**src/rtl/debounce_defs.sv**
```systemverilog
// Shared state encoding for the button debouncer channels.
// Benches can reference these names to probe per-channel state.
package debounce_defs;

  typedef enum logic [1:0] {
    LOW       = 2'b00,
    WAIT_HIGH = 2'b01,
    HIGH      = 2'b10,
    WAIT_LOW  = 2'b11
  } db_state_e;

endpackage

```
**src/rtl/debounce_channel.sv**
```systemverilog
// One button channel: two-flop synchronizer, stable-time counter and
// 4-state FSM producing a registered level plus rise/fall strobes.
module debounce_channel
  import debounce_defs::*;
#(
  parameter int DB_CYCLES = 1_000_000
) (
  input  logic clk,
  input  logic rst_n,
  input  logic btn,
  output logic level,
  output logic rise,
  output logic fall
);

  function automatic int cnt_width(input int n);
    return (n <= 1) ? 1 : $clog2(n);
  endfunction

  localparam int               CNT_W    = cnt_width(DB_CYCLES);
  localparam logic [CNT_W-1:0] CNT_LAST = CNT_W'(DB_CYCLES - 1);

  logic             s1;
  logic             s2;
  db_state_e        state;
  db_state_e        state_next;
  logic [CNT_W-1:0] cnt;
  logic [CNT_W-1:0] cnt_next;
  logic             level_next;
  logic             rise_next;
  logic             fall_next;

  always_ff @(posedge clk) begin
    if (!rst_n) begin
      s1    <= 1'b0;
      s2    <= 1'b0;
      state <= LOW;
      cnt   <= '0;
      level <= 1'b0;
      rise  <= 1'b0;
      fall  <= 1'b0;
    end else begin
      s1    <= btn;
      s2    <= s1;
      state <= state_next;
      cnt   <= cnt_next;
      level <= level_next;
      rise  <= rise_next;
      fall  <= fall_next;
    end
  end

  // Any opposite sample while waiting returns to the origin state, so a
  // partial count is discarded and the next attempt restarts from zero.
  always_comb begin
    state_next = state;
    cnt_next   = cnt;
    level_next = level;
    rise_next  = 1'b0;
    fall_next  = 1'b0;
    case (state)
      LOW: begin
        if (s2) begin
          state_next = WAIT_HIGH;
          cnt_next   = '0;
        end
      end
      WAIT_HIGH: begin
        if (!s2) begin
          state_next = LOW;
        end else if (cnt == CNT_LAST) begin
          state_next = HIGH;
          cnt_next   = '0;
          level_next = 1'b1;
          rise_next  = 1'b1;
        end else begin
          cnt_next = cnt + CNT_W'(1);
        end
      end
      HIGH: begin
        if (!s2) begin
          state_next = WAIT_LOW;
          cnt_next   = '0;
        end
      end
      WAIT_LOW: begin
        if (s2) begin
          state_next = HIGH;
        end else if (cnt == CNT_LAST) begin
          state_next = LOW;
          cnt_next   = '0;
          level_next = 1'b0;
          fall_next  = 1'b1;
        end else begin
          cnt_next = cnt + CNT_W'(1);
        end
      end
      default: begin
        state_next = LOW;
        cnt_next   = '0;
      end
    endcase
  end

endmodule

```
**src/rtl/button_debouncer.sv**
```systemverilog
// Multi-channel push-button conditioner: N_BTN independent debounce
// channels whose outputs are concatenated into bit vectors.
module button_debouncer #(
  parameter int N_BTN     = 5,
  parameter int DB_CYCLES = 1_000_000
) (
  input  logic             i_CLK,
  input  logic             i_RST_N,
  input  logic [N_BTN-1:0] i_BTN,
  output logic [N_BTN-1:0] o_LEVEL,
  output logic [N_BTN-1:0] o_RISE,
  output logic [N_BTN-1:0] o_FALL
);

  for (genvar n = 0; n < N_BTN; n++) begin : g_ch
    debounce_channel #(
      .DB_CYCLES(DB_CYCLES)
    ) u_ch (
      .clk  (i_CLK),
      .rst_n(i_RST_N),
      .btn  (i_BTN[n]),
      .level(o_LEVEL[n]),
      .rise (o_RISE[n]),
      .fall (o_FALL[n])
    );
  end

endmodule

```
**config.mk**
```make
export PLATFORM = asap7
export DESIGN_NAME = button_debouncer
export DESIGN_NICKNAME = d
export VERILOG_FILES = /design/src/rtl/debounce_defs.sv /design/src/rtl/debounce_channel.sv /design/src/rtl/button_debouncer.sv
export SDC_FILE = /design/constraint.sdc
export NUM_CORES = 1
export LEC_CHECK = 0
export ABC_AREA = 1
export BUFFER_PORTS_ARGS = -buffer_cell BUFx2_ASAP7_75t_R
export CORE_MARGIN = 3
export CORE_UTILIZATION = 30
export CORNER = WC
export CTS_BUF_LIST = BUFx8_ASAP7_75t_R
export CTS_CLUSTER_DIAMETER = 50
export DETAILED_ROUTE_END_ITERATION = 8
export GPL_ROUTABILITY_DRIVEN = 0
export GPL_TIMING_DRIVEN = 0
export MAX_ROUTING_LAYER = M5
export PLACE_DENSITY = 0.54
export SETUP_SLACK_MARGIN = 15.0
export SLEW_MARGIN = 20
export SYNTH_ARGS = -nofsm -noshare
export SYNTH_HDL_FRONTEND = slang
export SYNTH_HIERARCHICAL = 1
export SYNTH_MINIMUM_KEEP_SIZE = 0
export SYNTH_SLANG_ARGS = --single-unit
```
**constraint.sdc**
```tcl
# times in ps, capacitances in fF
create_clock -name i_CLK -period 490 [get_ports i_CLK]
set_input_delay 49 -clock i_CLK [delete_from_list [all_inputs] [get_ports i_CLK]]
set_output_delay 49 -clock i_CLK [all_outputs]
set_load 1 [all_outputs]
```
==> results of run 1 <==
[routing by layer]
| metal | GRT usage (%) | vias up | wire length [um] |
|---|---|---|---|
| M6 | - | 0 | 0 |
| M1 | - | 3101 | - |
| M2 | 7.827 | 3705 | 831 |
| M5 | 0.8104 | 0 | 26 |
| M3 | 6.733 | 135 | 870 |
| M7 | - | - | 0 |
| M4 | 1.465 | 18 | 100 |
[where the power goes]
group          internal, mW  total (mW)  switching [mW]  leakage, nW
sequential            0.258       0.259        0.000850          341
clock                 0.121       0.227           0.106         83.1
combinational       0.00782      0.0232          0.0143         1040
[cell families after synthesis]
logic type             after synthesis  synth area share [%]
AO/OA/AOI/OAI                      163                 15.62
XOR/XNOR                             7                0.9815
buffers and inverters              204                 9.010
flip-flops                         135                 33.98
AND/OR/NAND/NOR                    452                 40.42
[cell usage in the layout, fill, tap and decap left out, types with 2 or more instances in the layout]
cell	count
INVx1	168
NOR2x1	137
DFFHQNx1	135
NAND2x1	115
AOI21x1	55
AND2x2	51
BUFx2	35
NAND3x1	35
OAI21x1	33
OR3x1	27
OA21x2	27
AO21x1	24
NOR3x1	22
BUFx8	21
AND3x1	19
INVx2	13
NOR2x2	11
AND4x1	11
AO32x1	10
NAND3x2	8
NAND2x2	8
OAI22x1	7
INVx4	6
BUFx3	5
OA211x2	5
OR2x2	5
INVx5	4
BUFx6f	4
XNOR2x2	4
BUFx5	3
INVx3	2
AO21x2	2
XOR2x2	2
[worst max-delay path: stages, from the launching register on]
cell,delay (ps)
DFFHQNx1,97
XNOR2x2,78
INVx4,27
AO21x2,60
INVx4,25
OAI21x1,63
AOI21x1,33
[sequential cells by signal, summed over array words and instances, names as in the netlist]
register         count
g_ch.u_ch/state     10
g_ch.u_ch/level      5
g_ch.u_ch/cnt      100
g_ch.u_ch/rise       5
g_ch.u_ch/fall       5
g_ch.u_ch/s1         5
g_ch.u_ch/s2         5
[cell type report]
type	instances	area share, %
repair buffers	26	1.499
flip-flops and latches	135	31.13
plain buffers	21	1.602
multi-input cells	622	52.24
well taps	142	3.274
clock inverters	11	0.7033
clock buffers	21	2.905
inverters	183	6.652
[how the worst max path moves through the flow]
stage | start | endpoint | slack, ps | cells after the start
floorplan | g_ch[4].u_ch/cnt[4]$_SDFFE_PN0P_ | g_ch[4].u_ch/cnt[13]$_SDFFE_PN0P_ | 116 | 7
detailed placement | i_RST_N | g_ch[0].u_ch/cnt[19]$_SDFFE_PN0P_ | 74 | 7
finish | g_ch[4].u_ch/s2$_SDFF_PN0_ | g_ch[4].u_ch/cnt[14]$_SDFFE_PN0P_ | 76 | 6
global placement | g_ch[4].u_ch/cnt[15]$_SDFFE_PN0P_ | g_ch[4].u_ch/cnt[19]$_SDFFE_PN0P_ | 74 | 7
global route | g_ch[4].u_ch/cnt[15]$_SDFFE_PN0P_ | g_ch[4].u_ch/cnt[17]$_SDFFE_PN0P_ | 58 | 7
CTS | g_ch[4].u_ch/state[1]$_SDFFE_PN0P_ | g_ch[4].u_ch/cnt[19]$_SDFFE_PN0P_ | 71 | 6
[repair_timing]
item / in CTS / in global routing
setup buffers: 0 / 0
hold buffers: 5 / 0
resized for setup: 0 / 0
endpoints found under the hold margin: 5 / 0
[cell usage after synthesis (all sizes together)]
library cell    n  area, um^2
NOR3           23       3.820
OAI22           7       1.021
OA211           5      0.5832
AOI21          55       6.415
OAI21          33       3.849
NAND3          43       7.946
AO21           26       2.304
AND3           20       1.764
OR2             5      0.4374
AND4           11       1.123
NAND2         123       11.23
XNOR2           5      0.8165
XOR2            2      0.3208
OA21           27       2.756
BUF            21       2.027
AO32           10       1.166
OR3            27       2.362
DFFHQN        135       39.37
OR4             1      0.1021
AND2           51       4.461
NOR2          148       13.59
INV           183       8.413
[per-stage QoR]
| stage | util, % | hold WS [ps] |
|---|---|---|
| after floorplan | - | 58.63 |
| after global placement | 32.34 | 72.03 |
| after detailed placement | 32.34 | 72.23 |
| after CTS | 33.66 | 5.772 |
| after global routing | 33.66 | 4.055 |
| final | 33.66 | 11.25 |
==> results.yml, run 1 <==
clock_network:
  clk_latency_ps: 93
  cts_tree: "built"
  clk_pin_slew_ps: 24
  htreeDepth: 4
  cts.sinks: 135
  clock_path_buffers: 2
  cts-root-buf: "BUFx8"
  cts_made_buffers: 17
setup_path:
  worstSetupPathType: "reg -> reg"
  reg2reg_from: "g_ch[4].u_ch/s2$_SDFF_PN0_"
  crit_arrival_ps: 480
  r2r-end: "g_ch[4].u_ch/cnt[14]$_SDFFE_PN0P_"
  ff2ff_path_depth: 6
  r2r_setup_slack_ps: 76
  cp_max_fo: 7
  startpoint_type: "flop"
  cp-end-kind: "flop"
  required_ps: 556
timing:
  hold_violations: 0
  rsz0062_at_grt: "false"
  finalWorstSetupSlack_ps: 76.33
  slew_headroom_pct: 43.20
  fmax_ghz: 2.417
  setup_viol: 0
  fin_skew_ps: 7.701
  finalCriticalPeriod_ps: 413.7
  maxSlewViolCount: 0
  min_period_over_period_pct: 84.42
  tightest_slew_ps: 181.8
  tns_ps: 0
hold_path:
  hp-start: "i_BTN[2]"
  holdPathEnd: "g_ch[2].u_ch/s1$_SDFF_PN0_"
  whs_path_depth: 3
  hold_path_class: "in -> reg"
final_layout:
  syn2layout_area_growth_pct: 9.148
  multi_input_area_um2: 66.06
  final_cell_area_um2: 126.5
  diodes: 0
  finalNonFillerCells: 1161
  layout.nets: 1013
  num-fill-cells: 1779
  area.sequential_um2: 39.37
  drive_gt1_share_pct: 21.49
die:
  pin_count: 22
  rows: 71
  floorplan.initialDensity_pct: 30.83
  die_h_um: 25.65
  core_um2: 375.8
  dieArea_um2: 658.0
  die_x_um: 25.65
grt:
  grt_pass1_wl_mm: 3.089
  grt_pass1_vias: 6811
  grtUsageTotal_pct: 4.508
  overflow: 0
  grt_max_degree: 17
place:
  dp_cells: 1124
  port_buffers: 21
  pre_cts_ws_ps: 74.22
  placed_cell_area_um2: 121.5
  dp_hpwl_mm: 1.376
route:
  drt-total-wl_mm: 1.830
  ant_nets: 0
  drcViolationCount: 0
  vias: 6959
  drt_iter0_drc: 77
  via_per_inst: 5.994
  wl_per_cell_um: 1.576
  first_pass_iters: 3
synth:
  synth_area_um2: 115.9
  ys_seq_area_share_pct: 33.98
  ys_seq_elements: 135
  syn_nets: 968
  ys_warn_count: 37
  synth_cell_types: 35
  syn_inst: 961
  syn_avg_cell_area_um2: 0.1206
flow_run:
  cap_violations: 0
pwr:
  power.leakage_nw: 1464
  powerDensity_nw_per_um2: 4027
  ir_worst_vdd_uv: 1552
  p_total_mw: 0.5093
outcome:
  status: "complete, no violations"
(Power assumes the default switching activity.)
==> inputs of run 2 (changes only) <==
--- a/config.mk
+++ b/config.mk
@@ -16,7 +16,7 @@
 export GPL_ROUTABILITY_DRIVEN = 0
 export GPL_TIMING_DRIVEN = 0
 export MAX_ROUTING_LAYER = M5
-export PLACE_DENSITY = 0.54
+export PLACE_DENSITY = 0.55
 export SETUP_SLACK_MARGIN = 15.0
 export SLEW_MARGIN = 20
 export SYNTH_ARGS = -nofsm -noshare
==> constraint.sdc (replaced) <==
# times in ps, capacitances in fF
create_clock -name i_CLK -period 363 [get_ports i_CLK]
set_input_delay 36.3 -clock i_CLK [delete_from_list [all_inputs] [get_ports i_CLK]]
set_output_delay 36.3 -clock i_CLK [all_outputs]
set_load 1 [all_outputs]
==> run 2 against run 1 <==
The flow now finishes with violations (setup timing). Sequential power grew 35%. Register-to-register slack lost 83 ps. Utilization grew 5.5 points. Design area grew 16%. Highest routed layer unchanged. Combinational power grew 91%. First-iteration DRC count shrank 26%. Total power grew 32%. Worst setup slack lost 83 ps. Flip-flop and latch count is the same. Non-clock buffer count grew 203. Maximum frequency grew 12%. Sequential share of layout area shrank 4.4 points. Largest cell class unchanged.
==> results.yml, run 2 (same netlist as run 1, synthesis figures left out) <==
clock_network:
  cts_tree: "built"
  clk_latency_ps: 93
  htreeDepth: 4
  clk_pin_slew_ps: 24
  cts_made_buffers: 17
  cts.sinks: 135
  cts-root-buf: "BUFx8"
  clock_path_buffers: 2
setup_path:
  ff2ff_path_depth: 8
  path_delay_family: "compound AO/OA/AOI/OAI gates"
  cp-end-kind: "flop"
  critical-path-max-stage-delay_ps: 90
  cp.buffers_inverters: 3
  required_ps: 429
  cp_max_fo: 6
  cp_num_cells: 8
  path_common_cell: "NAND2x1"
  cp_slowest_cell: "DFFHQNx1"
  r2r_setup_slack_ps: -7
  startpoint_type: "flop"
  crit_arrival_ps: 436
  worstSetupPathType: "reg -> reg"
  cp_cell_sequence: "INVx1 > NAND2x1 > NAND2x1 > INVx2 > OA21x2 > BUFx6f > OAI21x1 > AOI21x1"
pwr:
  power.leakage_nw: 1968
  ir_worst_vdd_uv: 2490
  powerDensity_nw_per_um2: 4552
  p_total_mw: 0.6704
route:
  drcViolationCount: 0
  drt_iter0_drc: 57
  first_pass_iters: 3
  ant_nets: 0
  wl_per_cell_um: 1.501
  via_per_inst: 5.776
  vias: 7879
  drt-total-wl_mm: 2.048
grt:
  grt_pass1_wl_mm: 3.395
  grt_pass1_vias: 7517
  grtUsageTotal_pct: 4.934
  grt_max_degree: 17
  overflow: 0
final_layout:
  syn2layout_area_growth_pct: 27.11
  diodes: 0
  reg_top3: "g_ch.u_ch/cnt x100, g_ch.u_ch/state x10"
  regMostFlops: "g_ch.u_ch/cnt"
  largest_reg_flops: 100
  layout.nets: 1216
  final_common_cell: "BUFx2"
  layout_common_cells: "BUFx2 (161), INVx1 (156), DFFHQNx1 (135)"
  drive_gt1_share_pct: 38.22
outcome:
  violations: "setup timing"
  status: "finished with violations"
die:
  floorplan.initialDensity_pct: 30.83
  die_h_um: 25.65
  core_um2: 375.8
  dieArea_um2: 658.0
  rows: 71
  pin_count: 22
  die_x_um: 25.65
timing:
  maxSlewViolCount: 0
  tightest_slew_ps: 134.9
  setup_viol: 11
  hold_ws_ps: 13.12
  fin_skew_ps: 6.421
  min_period_over_period_pct: 101.9
  hold_violations: 0
  finalWorstSetupSlack_ps: -6.926
  tns_ps: -41.82
  fmax_ghz: 2.703
  rsz0062_at_grt: "true"
  slew_headroom_pct: 57.86
  finalCriticalPeriod_ps: 369.9
hold_path:
  hold_path_class: "in -> reg"
  whs_path_depth: 3
place:
  dp_hpwl_mm: 1.392
  port_buffers: 21
flow_run:
  cap_violations: 0
==> run 2: power breakdown <==
part | switching, mW | total [mW] | leakage [nW] | internal (mW)
sequential | 0.00115 | 0.350 | 341 | 0.348
combinational | 0.0230 | 0.0444 | 1560 | 0.0198
clock | 0.139 | 0.276 | 72.4 | 0.137
==> run 2: what timing repair did <==
action,in CTS,in global routing
hold buffers,10,0
resized for setup,47,52
gates cloned,1,1
setup buffers,132,68
pin swaps,60,77
hold endpoints to repair,5,0
setup endpoints to repair,115,86
==> run 2: final cells by class <==
class / count / area [um^2]
buffer: 18 / 2.245
clock buffer: 17 / 2.974
clock inverter: 15 / 1.108
fill: 1826 / 228.5
inverter: 183 / 8.719
multi-input combinational: 622 / 68.88
sequential: 135 / 39.37
tap: 142 / 4.141
timing repair buffer: 232 / 19.84
==> run 2: final timing paths <==
kind                                                          from                           endpoint
worst max register to register  g_ch[3].u_ch/state[1]$_SDFFE_PN0P_  g_ch[3].u_ch/cnt[14]$_SDFFE_PN0P_
worst min register to register          g_ch[4].u_ch/s1$_SDFF_PN0_         g_ch[4].u_ch/s2$_SDFF_PN0_
worst max-delay path            g_ch[3].u_ch/state[1]$_SDFFE_PN0P_  g_ch[3].u_ch/cnt[14]$_SDFFE_PN0P_
worst min-delay path                                       i_RST_N    g_ch[4].u_ch/level$_SDFFE_PN0P_
==> run 2: worst register-to-register path: stages, from the launching register on <==
cell and delay [ps]:
DFFHQNx1 90, INVx1 27, NAND2x1 26, NAND2x1 30, INVx2 21, OA21x2 36, BUFx6f 29, OAI21x1 51
AOI21x1 33
==> run 2: per-layer routing <==
metal  track usage (%)  vias up  wire length (um)
M1                   -     3500                 -
M2               8.534     4192               902
M3               7.470      154              1011
M4               1.454       33                99
M5              0.9405        0                34
M6                   -        0                 0
M7                   -        -                 0
==> run 2: metrics by stage <==
stage | area, um^2 | cells | utilization (%) | setup slack (ps)
final | 147.3 | 1364 | 39.19 | -6.926
after global routing | 147.3 | 1364 | 39.19 | -22.89
after CTS | 139.9 | 1297 | 37.22 | -21.96
after detailed placement | 122.7 | 1124 | 32.65 | -45.34
after global placement | 122.7 | 1124 | 32.65 | -49.99
after floorplan | 117.0 | 961 | - | -3.471
